$ cat src/rtl/button_pkg.sv
// Shared types and constant helpers for the push-button reader.
package button_pkg;

  localparam int unsigned DURATION_W = 16;

  typedef enum logic [1:0] {
    StIdle,
    StPressDeb,
    StHeld,
    StReleaseDeb
  } btn_state_e;

  // Clamped to 1 so sub-kHz clocks still produce a valid millisecond tick.
  function automatic int unsigned cyc_per_ms(input int unsigned clock_freq);
    return (clock_freq / 1000 == 0) ? 1 : clock_freq / 1000;
  endfunction

  function automatic int unsigned deb_count(input int unsigned clock_freq,
                                            input int unsigned debounce_ms);
    return (debounce_ms == 0) ? 1 : cyc_per_ms(clock_freq) * debounce_ms;
  endfunction

  function automatic int unsigned cnt_width(input int unsigned n);
    return (n <= 1) ? 1 : $clog2(n);
  endfunction

endpackage

$ cat src/rtl/sync_2ff.sv
// Two-flop synchroniser for asynchronous board inputs, with configurable reset level.
module sync_2ff #(
  parameter int unsigned      Width      = 1,
  parameter logic [Width-1:0] ResetValue = '0
) (
  input  logic             clk_i,
  input  logic             rst_ni,
  input  logic [Width-1:0] d_i,
  output logic [Width-1:0] q_o
);

  logic [Width-1:0] meta_q, sync_q;

  always_ff @(posedge clk_i or negedge rst_ni) begin
    if (!rst_ni) begin
      meta_q <= ResetValue;
      sync_q <= ResetValue;
    end else begin
      meta_q <= d_i;
      sync_q <= meta_q;
    end
  end

  assign q_o = sync_q;

endmodule

$ cat src/rtl/button_reader.sv
// Debounced push-button reader: press/release/long-press strobes and press duration in ms.
module button_reader
  import button_pkg::*;
#(
  parameter int unsigned clock_freq    = 12_000_000,
  parameter int unsigned debounce_ms   = 10,
  parameter int unsigned long_press_ms = 1000,
  parameter bit          active_low    = 1'b1
) (
  input  logic                  clock,
  input  logic                  reset_n,
  input  logic                  button,
  output logic                  pressed,
  output logic                  press_pulse,
  output logic                  release_pulse,
  output logic                  long_pulse,
  output logic [DURATION_W-1:0] duration_ms
);

  localparam int unsigned CycPerMs = cyc_per_ms(clock_freq);
  localparam int unsigned DebCount = deb_count(clock_freq, debounce_ms);
  localparam int unsigned PreW     = cnt_width(CycPerMs);
  localparam int unsigned DebW     = cnt_width(DebCount);

  localparam logic [PreW-1:0]       PreMax = PreW'(CycPerMs - 1);
  localparam logic [DebW-1:0]       DebMax = DebW'(DebCount - 1);
  localparam logic [DURATION_W-1:0] LongMs = DURATION_W'(long_press_ms);

  logic sync_out, btn_s;

  sync_2ff #(
    .Width     (1),
    .ResetValue(active_low)
  ) u_sync (
    .clk_i (clock),
    .rst_ni(reset_n),
    .d_i   (button),
    .q_o   (sync_out)
  );

  assign btn_s = sync_out ^ active_low;

  btn_state_e            state_q, state_d;
  logic [DebW-1:0]       deb_q, deb_d;
  logic [PreW-1:0]       pre_q, pre_d;
  logic [DURATION_W-1:0] ms_q, ms_d, ms_inc;
  logic [DURATION_W-1:0] dur_q, dur_d;
  logic                  pressed_q, pressed_d;
  logic                  press_q, press_d;
  logic                  rel_q, rel_d;
  logic                  long_q, long_d;
  logic                  ms_wrap, ms_sat;

  always_comb begin
    state_d   = state_q;
    deb_d     = deb_q;
    pre_d     = pre_q;
    ms_d      = ms_q;
    dur_d     = dur_q;
    pressed_d = pressed_q;
    press_d   = 1'b0;
    rel_d     = 1'b0;
    long_d    = 1'b0;

    ms_wrap = (pre_q == PreMax);
    ms_sat  = (ms_q == '1);
    ms_inc  = (ms_wrap && !ms_sat) ? ms_q + 1'b1 : ms_q;

    // The ms clock runs for the whole press, including release debounce.
    if (state_q inside {StHeld, StReleaseDeb}) begin
      pre_d  = ms_wrap ? '0 : pre_q + 1'b1;
      ms_d   = ms_inc;
      long_d = ms_wrap && !ms_sat && (ms_inc == LongMs);
    end

    unique case (state_q)
      StIdle: begin
        if (btn_s) begin
          state_d = StPressDeb;
          deb_d   = '0;
        end
      end
      StPressDeb: begin
        if (!btn_s) begin
          state_d = StIdle;
        end else if (deb_q == DebMax) begin
          state_d   = StHeld;
          pressed_d = 1'b1;
          press_d   = 1'b1;
          ms_d      = '0;
          pre_d     = '0;
        end else begin
          deb_d = deb_q + 1'b1;
        end
      end
      StHeld: begin
        if (!btn_s) begin
          state_d = StReleaseDeb;
          deb_d   = '0;
        end
      end
      StReleaseDeb: begin
        if (btn_s) begin
          state_d = StHeld;
        end else if (deb_q == DebMax) begin
          state_d   = StIdle;
          pressed_d = 1'b0;
          rel_d     = 1'b1;
          // Release strobe wins so no two strobes share a cycle.
          long_d    = 1'b0;
          dur_d     = ms_inc;
        end else begin
          deb_d = deb_q + 1'b1;
        end
      end
      default: state_d = StIdle;
    endcase
  end

  always_ff @(posedge clock or negedge reset_n) begin
    if (!reset_n) begin
      state_q   <= StIdle;
      deb_q     <= '0;
      pre_q     <= '0;
      ms_q      <= '0;
      dur_q     <= '0;
      pressed_q <= 1'b0;
      press_q   <= 1'b0;
      rel_q     <= 1'b0;
      long_q    <= 1'b0;
    end else begin
      state_q   <= state_d;
      deb_q     <= deb_d;
      pre_q     <= pre_d;
      ms_q      <= ms_d;
      dur_q     <= dur_d;
      pressed_q <= pressed_d;
      press_q   <= press_d;
      rel_q     <= rel_d;
      long_q    <= long_d;
    end
  end

  assign pressed       = pressed_q;
  assign press_pulse   = press_q;
  assign release_pulse = rel_q;
  assign long_pulse    = long_q;
  assign duration_ms   = dur_q;

endmodule

$ cat config.mk
export PLATFORM = asap7
export DESIGN_NAME = button_reader
export DESIGN_NICKNAME = d
export VERILOG_FILES = /design/src/rtl/button_pkg.sv /design/src/rtl/sync_2ff.sv /design/src/rtl/button_reader.sv
export SDC_FILE = /design/constraint.sdc
export NUM_CORES = 1
export LEC_CHECK = 0
export ABC_AREA = 1
export BUFFER_PORTS_ARGS = -buffer_cell BUFx2_ASAP7_75t_R
export CAP_MARGIN = 5
export CORE_MARGIN = 1
export CORE_UTILIZATION = 50
export CORNER = BC
export CTS_CLUSTER_DIAMETER = 20
export DETAILED_ROUTE_END_ITERATION = 12
export GPL_ROUTABILITY_DRIVEN = 1
export PLACE_DENSITY = 0.69
export SLEW_MARGIN = 20
export SYNTH_ARGS = -nofsm -noshare
export SYNTH_HDL_FRONTEND = slang
export SYNTH_SLANG_ARGS = --single-unit
$ cat constraint.sdc
# times in ps, capacitances in fF
create_clock -name clock -period 201 [get_ports clock]
set_input_delay 40.2 -clock clock [delete_from_list [all_inputs] [get_ports clock]]
set_output_delay 40.2 -clock clock [all_outputs]
set_load 1 [all_outputs]
# --- Word-level counts from Yosys, hierarchy flattened ---
# Cells that the tools add are included.
classes:
  add_sub_neg: 3
  n_eq_ne: 15
  mux: 37
  reduce_logical: 10
ops:
  columns: ["cell", "count"]
  rows:
  - ["2-to-1 mux 17 bit", 5]
  - ["2-to-1 mux 16 bit", 5]
  - ["2-to-1 mux 14 bit", 5]
  - ["case mux 17 bit (4 select lines)", 1]
  - ["adder 17 x 1 -> 17 bit (second input constant)", 1]
  - ["equality test 17 bit (second input constant)", 1]
  - ["adder 16 x 1 -> 16 bit (second input constant)", 1]
  - ["equality test 16 x 10 -> 1 bit (second input constant)", 1]
  - ["equality test 16 bit (second input constant)", 1]
  - ["adder 14 x 1 -> 14 bit (second input constant)", 1]
  - ["equality test 14 bit (second input constant)", 1]
  - ["2-to-1 mux 1 bit", 13]
  - ["2-to-1 mux 2 bit", 6]
  - ["case mux 2 bit (4 select lines)", 1]
  - ["AND reduction 4 bit", 2]
  - ["!= test 2 x 1 -> 1 bit (second input constant)", 3]
  - ["!= test 2 bit (second input constant)", 3]
  - ["AND reduction 5 bit", 1]
  - ["equality test 2 bit (second input constant)", 2]
  - ["nonzero test 2 bit", 2]
  - ["!= test 3 x 2 -> 1 bit (second input constant)", 1]
  - ["!= test 3 bit (second input constant)", 1]
  - ["AND reduction 3 bit", 1]
  - ["equality test 2 x 1 -> 1 bit (second input constant)", 1]
  - ["other kinds (4)", 5]
totals:
  register_bits: 71
  out_inout_bits: 20

# --- Logic depth before layout (Yosys ltp) ---
# Gate-level depths: netlist (run 1).
logic_depth:
  depth_word: 10
  depth_mapped: 12
  mapped_depth_nobuf: 12

# --- By module ---
# Synthesis (run 1) repeated with hierarchy kept, for this count alone.
hier_totals:
  cells_unflattened: 485
  area_unflattened_um2: 66.004
modules_own_cells:
  columns: ["module", "instances", "cells_each", "area_each_um2", "seq_area_each_um2"]
  rows:
  - ["button_reader", 1, 480, 65.056, 26.157]
  - ["sync_2ff", 1, 5, 0.948, 0.758]

# --- Least setup slack after synthesis (run 1) ---
# Ideal clock, no wire load.
synth_path:
  path_kind: "register to register"
  startpoint: "reg ms_q[0]"
  endpoint: "reg dur_q[11] (netlist: duration_ms[11])"
  setup_time_ps: 14.6
  t_arrival_ps: 215.5
  t_required_ps: 186.4
  setup_slack_ps: -29.2
  path_stages_with_launch: 12
  n_path_buf: 0
  period_less_slack_ps: 230.2
  path_cell_list: "DFFASRHQNx1 -> NOR2x2 -> NAND2x2 -> NOR2x2 -> NAND2x2 -> NOR2x2 -> NOR2x2 -> NAND2x2 -> OAI21x1 -> OAI21x1 -> NAND2x1 -> OA21x2"
synth_between:
  elab_chain_cells: 4
  elab_cells_between_ends: 5
  cone_classes: "add/sub (1); eq/ne (1); mux (1); reduce/logical (2)"
synth_rtl:
  columns: ["element", "line", "rtl"]
  rows:
  - ["start: declaration", "button_reader.sv:46", "logic [DURATION_W-1:0] ms_q, ms_d, ms_inc;"]
  - ["start signal: assignment", "button_reader.sv:135", "ms_q <= ms_d;"]
  - ["branches (longest 3 deep; another with adder 16 x 1 -> 16 bit)", null, null]
  - ["2-to-1 mux 16 bit *", "button_reader.sv:67", "ms_inc = (ms_wrap && !ms_sat) ? ms_q + 1'b1 : ms_q;"]
  - ["end signal: assignment", "button_reader.sv:136", "dur_q <= dur_d;"]
  - ["end: declaration", "button_reader.sv:47", "logic [DURATION_W-1:0] dur_q, dur_d;"]
# Every way passes the cells marked *.
# A chain may end at the register's enable or synchronous reset.

# --- Worst setup path in the final report (run 1) ---
layout_path:
  startpoint: "reg ms_q[1]"
  endpoint: "reg long_q (netlist: long_pulse)"
layout_between:
  elab_chain_cells: 10
  elab_cells_between_ends: 11
  cone_classes: "add/sub (1); eq/ne (2); mux (5); reduce/logical (3)"
layout_rtl:
  columns: ["element", "line", "rtl"]
  rows:
  - ["branches (longest 5 deep; another with adder 16 x 1 -> 16 bit)", null, null]
  - ["logical AND 1 bit *", "button_reader.sv:73", "long_d = ms_wrap && !ms_sat && (ms_inc == LongMs);"]
  - ["2-to-1 mux 1 bit *", "button_reader.sv:70", "if (state_q inside {StHeld, StReleaseDeb}) begin"]
  - ["2-to-1 mux 1 bit", "button_reader.sv:105", "end else if (deb_q == DebMax) begin"]
  - ["2-to-1 mux 1 bit", "button_reader.sv:103", "if (btn_s) begin"]
  - ["2-to-1 mux 1 bit *", "button_reader.sv:76", "unique case (state_q)"]
  - ["via long_d", "button_reader.sv:51", "logic long_q, long_d;"]
  - ["end signal: assignment", "button_reader.sv:140", "long_q <= long_d;"]
  - ["end: declaration", "button_reader.sv:51", null]
# Mark *: on every way through the listed nets, which the timed path passes.

==> metrics.txt, run 1 <==
CTS Buffer Depth=2; Post-Route Setup TNS=-502 ps; wire per inst=1.61 µm; most frequent cells in the layout=BUFx3 (111), INVx1 (78), DFFASRHQNx1 (71), TIEHIx1 (71), NOR2x1 (68); R2R cell count=10; layer with the highest usage=M2; clock-pin slew on the worst setup and hold paths=18 ps; fin crit period=221 ps; grt ovf=0; clock sink count=71; min setup slack post-route=-19.7 ps; vias=4769; Tcrit/Tclk final=1.10; violated checks=setup timing; Core Rows=41; # fillers=660; Seq/Total Area, Yosys=0.416; Place WS=-17.2 ps; synth warn=1; RSZ-0062 raised after global routing=true; CTS root buf=BUFx4; fin. max-slew vios=0; Post-Synthesis Cell Area=64.6 µm²; Crit Path Category=flip-flop to flip-flop; share of the synthesized area in the top cell type=0.416; vias in the first global route=4626; total track usage=0.0923; Initial Utilization=0.515; # DRC=0; DR pass1 iterations=3; Post-Layout Inst Area=87.2 µm²; M2 Usage GRT=0.203; Hold Path Class=input port to asynchronous set/reset pin; Yosys top cell by area=DFFASRHQNx1; achievable frequency=4530 MHz; Post-Syn Instances=478; Layout Utilization=0.695; Syn Area/Cell=0.135 µm²; die footprint=179 µm²; CTS tree=built; Clock Latency Late Sink=48 ps; Critical Path Fanout Max=4; commonest non-fill, non-tap cell in the layout=BUFx3; worst endpoint required time=244 ps; Worst slew margin=0.734; vias per cell=6.01; share of cells above drive strength 1=0.414; Final Setup Violations=56; max-capacitance violation count=0; Reg2Reg Setup Slack=-20 ps; Final Net Count=710; largest net degree at the start of global routing=25; ranking of synthesized cells by area=DFFASRHQNx1 (42%), NOR2x1 (10%), NAND2x1 (7.7%); TritonCTS Buffers=9; die height=13.4 µm; reg2reg start=ms_q[1]; Setup Skew=3.11 ps; synth unique cells=38; maximum vdd drop=3.82 mV; CP Launch Type=flip-flop; power density over cell area=8780 nW/µm²; Routed WL=1280 µm; first-pass GRT wire length=2130 µm; run status=complete, but fails checks; global placement routability congestion=0.532; critical path capture point type=flip-flop; Hold Fails Final Rpt=0; Core Footprint=126 µm²; DP HPWL=998 µm; I/O pins=23; worst path arrival time=263 ps; Leak=0.0551 µW; M4 Track Usage GR=0.0163; Initial DRC Count=58; ANT cells=0; Synth-to-Final Area Change=35.0%; measured slew at the worst slew-check pin=85.0 ps; Seq cells post-synth=71; Area after DPL=81.6 µm²; htree depth=3; IO buf count=22; GR Layer Usage M3=0.203; die width=13.4 µm; ANT nets after route=0; FF-to-FF End=long_pulse
routing by layer:
| layer | wire (µm) | up-vias |
|---|---|---|
| M7 | 0 | - |
| M6 | 0 | 0 |
| M5 | 24 | 0 |
| M4 | 92 | 16 |
| M3 | 699 | 203 |
| M2 | 466 | 2653 |
| M1 | - | 1897 |
state kept, by name, summed over array words and instances, names as in the netlist:
signal / flops
ms_q: 16
long_pulse: 1
u_sync.meta_q: 1
release_pulse: 1
pre_q: 14
press_pulse: 1
duration_ms: 16
pressed: 1
deb_q: 17
u_sync.q_o: 1
state_q: 2
kinds of logic after synthesis:
family | after synthesis | synth area share
compound gates | 82 | 0.139
other cells | 1 | 0.000677
buf+inv | 92 | 0.0693
simple gates | 219 | 0.342
xor+xnor | 13 | 0.0323
flops | 71 | 0.416
synth_stat cells:
cell type	instances
OA211x2	13
AO22x1	1
OR2x2	1
AND3x2	10
OR3x1	1
BUFx2	7
OR5x1	2
NAND2x1	57
INVx3	1
AOI221x1	1
INVx5	1
NAND2x2	10
AND4x1	3
OAI21x1	12
BUFx6f	1
NAND3x2	1
NOR3x2	1
AND2x2	13
DFFASRHQNx1	71
AND2x4	1
OR4x1	5
NOR2x2	13
NOR3x1	2
NAND3x1	9
AND5x1	1
INVx2	1
AND3x1	15
AOI211x1	4
AOI21x1	9
TIEHIx1	1
OA21x2	18
NOR2x1	74
INVx4	1
XOR2x2	12
INVx1	80
AO21x1	22
AO32x1	2
XNOR2x2	1
metrics by stage:
stage,std cells,hold WS (ps),total power [µW]
2_1_floorplan,548,14.4,374
3_3_place_gp,756,31.4,406
3_5_place_dp,756,31.9,407
4_1_cts,781,0.627,767
5_1_grt,794,9.84,793
6_report,794,12.1,766
critical path, cell delays in order (launching register included):
cell	delay, ps
DFFASRHQNx1	50
NOR2x2	15
NAND2x2	16
BUFx3	18
NOR3x2	11
NAND2x2	18
NAND2x2	13
XOR2x2	32
NOR3x1	15
NAND3x1	16
NOR2x1	8
how the worst max path moves through the flow:
| stage | endpoint | start | slack (ps) |
|---|---|---|---|
| after floorplan | duration_ms[11] | ms_q[0] | -27 |
| after global placement | long_pulse | ms_q[1] | -15 |
| after detailed placement | long_pulse | ms_q[1] | -17 |
| after CTS | ms_q[6] | ms_q[0] | -19 |
| after global routing | long_pulse | ms_q[1] | -26 |
| final | long_pulse | ms_q[1] | -20 |
repair_timing:
| item | in CTS | in global routing |
|---|---|---|
| gates resized for setup | 18 | 22 |
| pin swaps | 19 | 40 |
| setup endpoints to repair | 57 | 64 |
| hold buffers | 1 | 2 |
| endpoints found under the hold margin | 1 | 2 |
| cloned | 1 | 1 |
| setup buffers | 7 | 13 |
cell type report:
| cell class | count | area (µm²) | area share |
|---|---|---|---|
| multi-input combinational | 314 | 35.0 | 0.401 |
| sequential | 71 | 26.9 | 0.309 |
| timing repair buffer | 155 | 14.3 | 0.164 |
| inverter | 84 | 3.88 | 0.0445 |
| tie | 71 | 3.11 | 0.0356 |
| tap | 82 | 2.39 | 0.0274 |
| clock buffer | 11 | 1.22 | 0.0140 |
| clock inverter | 5 | 0.379 | 0.00435 |
| timing repair inverter | 1 | 0.0583 | 0.000669 |
where the power goes:
part | switching (µW) | total [µW] | leakage, µW | internal (µW)
logic | 54.5 | 90.2 | 0.0468 | 35.6
clock network | 200 | 359 | 0.00122 | 160
registers | 6.79 | 316 | 0.00714 | 309
total | 261 | 766 | 0.0551 | 505
Note: power is estimated with default switching activity, not from simulation.
==> run 2: changes to the inputs <==
--- a/config.mk
+++ b/config.mk
@@ -5,7 +5,6 @@
 export SDC_FILE = /design/constraint.sdc
 export NUM_CORES = 1
 export LEC_CHECK = 0
-export ABC_AREA = 1
 export BUFFER_PORTS_ARGS = -buffer_cell BUFx2_ASAP7_75t_R
 export CAP_MARGIN = 5
 export CORE_MARGIN = 1
@@ -14,7 +13,7 @@
 export CTS_CLUSTER_DIAMETER = 20
 export DETAILED_ROUTE_END_ITERATION = 12
 export GPL_ROUTABILITY_DRIVEN = 1
-export PLACE_DENSITY = 0.69
+export PLACE_DENSITY_LB_ADDON = 0.12
 export SLEW_MARGIN = 20
 export SYNTH_ARGS = -nofsm -noshare
 export SYNTH_HDL_FRONTEND = slang
==> run 2 against run 1 <==
Effect of this change: the flow still finishes with violations (setup timing); clock power fell by 5.6%; total power down 1.9%; routed wire length down 11%; non-clock buffer count grew 3; critical path depth shrank 3; global-route usage shrank 0.13 points; count of clock-buffer cells in the layout shrank 2; fmax fell by 14%; cell count decreased by 12%; sequential cell count stayed put; critical path type unchanged.
==> metrics.txt, run 2 <==
power density over cell area=9470 nW/µm²; Setup Skew=3.74 ps; Crit Path Category=flip-flop to flip-flop; Syn Area/Cell=0.147 µm²; CP Buf/Inv Count=0; Seq/Total Area, Yosys=0.469; power consumption=751 µW; Worst slew margin=0.700; I/O pins=23; CP max stage delay=48 ps; run status=complete, but fails checks; critical path capture point type=flip-flop; net switching power=267 µW; Detail Route M3 WL=613 µm; M4 routed WL=81 µm; Yosys top cell by area=DFFASRHQNx1; CP top delay family=simple AND/OR/NAND/NOR gates; fin. max-slew vios=0; synth warn=1; DR pass1 iterations=3; Routed WL=1140 µm; CTS Buffer Depth=2; sequential standard cell area=26.9 µm²; achievable frequency=3880 MHz; Comb pwr share=0.127; die footprint=162 µm²; largest net degree at the start of global routing=29; vias per cell=6.25; Post-Synthesis Cell Area=57.3 µm²; Leak=0.0533 µW; Initial Utilization=0.512; Critical Path Fanout Max=4; Synth-to-Final Area Change=38.4%; multi-input logic area=29.2 µm²; IO buf count=22; R2R cell count=7; DP HPWL=838 µm; fin crit period=258 ps; Core Footprint=112 µm²; Post-Layout Inst Area=79.3 µm²; Clock Power Share=0.451; CP max stage cell=DFFASRHQNx1; Hold Path Class=input port to asynchronous set/reset pin; top cells by count, synth=DFFASRHQNx1 (71), INVx1 (43), AND2x2 (26), NOR2x1 (24); RSZ-0062 raised after global routing=true; most frequent cells in the layout=BUFx3 (116), DFFASRHQNx1 (71), TIEHIx1 (71); Hold Fails Final Rpt=0; vias in the first global route=4099; # fillers=593; violated checks=setup timing; Layout Utilization=0.708; Internal Power=484 µW; worst endpoint required time=234 ps; share of the synthesized area in the top cell type=0.469; share of cells above drive strength 1=0.472; grt ovf=0; Seq cells post-synth=71; vias=4343; Clock Latency Late Sink=48 ps; min setup slack post-route=-56.8 ps; Final Net Count=615; FF-to-FF End=long_pulse; Core Rows=39; most used cell along the critical path=AND5x1; die height=12.7 µm; max FFs per register=17; measured slew at the worst slew-check pin=95.9 ps; M2 Wirelength=424 µm; worst setup path startpoint=pre_q[3]; first-pass GRT wire length=1910 µm; Final Setup Violations=57; Area after DPL=73.7 µm²; CP cell instances=OR4x1, OR5x1, AOI211x1, AO22x2, AND5x1, AND5x1, AND5x1; Initial DRC Count=66; htree depth=3; Largest Register=deb_q; total track usage=0.0910; max-capacitance violation count=0; ANT cells=0; clock-pin slew on the worst setup and hold paths=18 ps; synth unique cells=34; most common cell in the netlist=DFFASRHQNx1; CTS tree=built; ANT nets after route=0; # DRC=0; TritonCTS Buffers=9; CTS root buf=BUFx4; Main synth FF type=DFFASRHQNx1; Post-Syn Instances=389; Post-synth ARST share=1.00; maximum vdd drop=5.68 mV; reg2reg start=pre_q[3]; CP Launch Type=flip-flop; global placement routability congestion=0.546; Net Sw Frac=0.355; critical path depth=7; ranking of synthesized cells by area=DFFASRHQNx1 (47%), AND2x2 (4.0%), XNOR2x2 (3.9%); Reg2Reg Setup Slack=-57 ps; CP endpoint=long_pulse; commonest non-fill, non-tap cell in the layout=BUFx3; Tcrit/Tclk final=1.28; worst path arrival time=291 ps; die width=12.7 µm; clock sink count=71; wire per inst=1.65 µm; Flop pwr share=0.421
[run 2: worst register-to-register path, stage delays in order (launching register included)]
cell,delay [ps]
DFFASRHQNx1,48
OR4x1,28
OR5x1,37
AOI211x1,24
AO22x2,24
AND5x1,28
AND5x1,28
AND5x1,27
[run 2: final cells by class]
class / instances / area share
inverters: 43 / 0.0237
well taps: 78 / 0.0287
multi-input cells: 258 / 0.368
clock buffers: 9 / 0.0116
tie cells: 71 / 0.0391
repair buffers: 158 / 0.183
flip-flops and latches: 71 / 0.339
clock inverters: 7 / 0.00735
[run 2: logic make-up after synthesis]
logic type,share of synthesized area
compound gates,0.125
xor+xnor,0.0699
buf+inv,0.0549
flops,0.469
other cells,0.000763
simple gates,0.280
[run 2: timing repair]
action / CTS / global route
gates resized for setup: 25 / 15
gates cloned: 2 / 0
endpoints found under the setup margin: 65 / 67
pin swaps: 41 / 30
hold buffers: 1 / 1
setup buffers: 14 / 14
endpoints found under the hold margin: 1 / 1
[run 2: worst min-delay path by stage]
stage,startpoint,end,slack (ps)
finish,reset_n,pre_q[8],5
global placement,u_sync.meta_q,u_sync.q_o,31
floorplan,reset_n,u_sync.meta_q,14
detailed placement,u_sync.meta_q,u_sync.q_o,33
global route,reset_n,pre_q[8],5
CTS,button,u_sync.meta_q,1
[run 2: per-layer routing]
layer / vias to the layer above / track usage / part of all wire
M7: - / 0 / 0
M6: 0 / 0 / 0
M5: 0 / 0.0292 / 0.022
M4: 23 / 0.0183 / 0.071
M3: 195 / 0.192 / 0.54
M2: 2434 / 0.205 / 0.37
M1: 1691 / - / -
[run 2: power groups by stage]
stage	sequential, µW	combinational, µW	clock, µW
4_1_cts	317	91.6	342
2_1_floorplan	332	43.9	0
6_report	317	95.7	339
5_1_grt	317	101	359
3_5_place_dp	326	85.8	0
3_3_place_gp	326	84.8	0
[run 2: per-stage QoR]
stage	TNS, ps	setup slack [ps]	hold WS [ps]	cells
after CTS	-1339	-52.0	1.33	685
after floorplan	-1284	-68.2	14.4	459
final	-1409	-56.8	5.08	695
after global routing	-1695	-61.6	5.31	695
after detailed placement	-1349	-51.3	32.8	652
after global placement	-1179	-45.5	31.1	652
==> run 3: changes to the inputs <==
--- a/config.mk
+++ b/config.mk
@@ -5,7 +5,7 @@
 export SDC_FILE = /design/constraint.sdc
 export NUM_CORES = 1
 export LEC_CHECK = 0
-export BUFFER_PORTS_ARGS = -buffer_cell BUFx2_ASAP7_75t_R
+export BUFFER_PORTS_ARGS = -buffer_cell BUFx4_ASAP7_75t_R
 export CAP_MARGIN = 5
 export CORE_MARGIN = 1
 export CORE_UTILIZATION = 50
==> run 3 against run 2 <==
Effect of this change: the flow still finishes with violations (setup timing); die area unchanged; total power rose by 1.7%; cell count shrank 0.86%; via count down 0.48%; combinational power increased by 3.7%; first-iteration DRC count up 74%; design area rose by 0.15%; hold slack got worse by 1.1 ps; register-to-register slack improved by 4 ps; critical path type unchanged.
==> metrics.txt, run 3 (same netlist as run 2, synthesis figures left out) <==
Hold Fails Final Rpt=0; commonest non-fill, non-tap cell in the layout=BUFx3; worst endpoint required time=234 ps; ANT cells=0; Synth-to-Final Area Change=38.6%; max FFs per register=17; vias per cell=6.27; # fillers=586; maximum vdd drop=5.00 mV; max-capacitance violation count=0; Final Net Count=609; ANT nets after route=0; I/O pins=23; die footprint=162 µm²; measured slew at the worst slew-check pin=107 ps; Worst slew margin=0.664; violated checks=setup timing; die height=12.7 µm; Critical Path Fanout Max=4; Clock Latency Late Sink=47 ps; achievable frequency=3940 MHz; non-filler cells, final=689; power density over cell area=9620 nW/µm²; Core Footprint=112 µm²; Hold Path Class=input port to asynchronous set/reset pin; Tcrit/Tclk final=1.26; M4 routed WL=84 µm; htree depth=3; Largest Register=deb_q; R2R cell count=7; die width=12.7 µm; hold slack=3.96 ps; share of cells above drive strength 1=0.458; run status=complete, but fails checks; DR pass1 iterations=2; Final Setup Violations=57; most frequent cells in the layout=BUFx3 (109), DFFASRHQNx1 (71), TIEHIx1 (71); reg2reg start=pre_q[7]; DP HPWL=815 µm; critical path capture point type=flip-flop; Post-Route Setup TNS=-1473 ps; TritonCTS Buffers=9; first-pass GRT wire length=1870 µm; Core Rows=39; highest metal used=M5; CTS Buffer Depth=2; clock sink count=71; wire per inst=1.65 µm; fin crit period=254 ps; RSZ-0062 raised after global routing=true; Crit Path Category=flip-flop to flip-flop; min setup slack post-route=-53.1 ps; # DRC=0; Setup Skew=3.15 ps; CTS root buf=BUFx4; Routed WL=1140 µm; largest net degree at the start of global routing=48; CTS tree=built; clock-pin slew on the worst setup and hold paths=18 ps; global placement routability congestion=0.573; Initial DRC Count=115; M2 Wirelength=429 µm; grt ovf=0; placed cell count=645; CP Launch Type=flip-flop; IO buf count=22; Place WS=-49.6 ps; vias in the first global route=4081; Leak=0.0537 µW; worst path arrival time=287 ps; FF-to-FF End=long_pulse; Reg2Reg Setup Slack=-53 ps; Initial Utilization=0.512; vias=4322; fin. max-slew vios=0; Detail Route M3 WL=605 µm; total track usage=0.0882
-- run 3: area by class of cell --
cell class                 instances  area (µm²)  area share
multi-input combinational        258        29.0       0.365
sequential                        71        26.9       0.339
timing repair buffer             152        14.7       0.186
tie                               71        3.11      0.0391
tap                               78        2.27      0.0286
inverter                          43        1.88      0.0237
clock buffer                      11        1.17      0.0147
clock inverter                     5       0.394     0.00495
-- run 3: worst max-delay path by stage --
stage / start / endpoint / slack (ps) / cells past startpoint
floorplan: deb_q[0] / deb_q[15] / -68 / 7
global placement: pre_q[3] / ms_q[3] / -46 / 9
detailed placement: pre_q[7] / long_pulse / -50 / 7
CTS: pre_q[2] / long_pulse / -52 / 7
global route: pre_q[7] / long_pulse / -58 / 7
finish: pre_q[7] / long_pulse / -53 / 7
-- run 3: stage by stage --
| stage | total power [µW] | utilization | area, µm² |
|---|---|---|---|
| 6_report | 764 | 0.709 | 79.5 |
| 5_1_grt | 787 | 0.709 | 79.5 |
| 4_1_cts | 757 | 0.696 | 78.0 |
| 3_5_place_dp | 410 | 0.657 | 73.6 |
| 3_3_place_gp | 410 | 0.657 | 73.6 |
| 2_1_floorplan | 376 | - | 61.4 |
-- run 3: worst max-delay path: stages (launching register included) --
cell	delay, ps
DFFASRHQNx1	48
OR4x1	27
OR5x1	31
AOI211x1	23
AO22x2	21
AND5x1	29
AND5x1	31
AND5x1	28
-- run 3: what timing repair did --
action | CTS | global route
pin swaps | 32 | 17
endpoints found under the hold margin | 1 | 0
setup buffers | 15 | 11
gates resized for setup | 24 | 15
hold buffers | 1 | 0
endpoints found under the setup margin | 65 | 66
gates cloned | 2 | 0
-- run 3: where the power goes --
part           leakage (µW)  switching, µW  internal [µW]
registers           0.00714           5.63            311
clock network       0.00116            198            150
logic                0.0454           51.0           48.2
total                0.0537            255            509
-- run 3: routing by layer --
metal | vias to the layer above | GRT usage
M4 | 26 | 0.0237
M5 | 0 | 0.0207
M1 | 1680 | -
M3 | 189 | 0.186
M6 | 0 | 0
M7 | - | 0
M2 | 2427 | 0.200
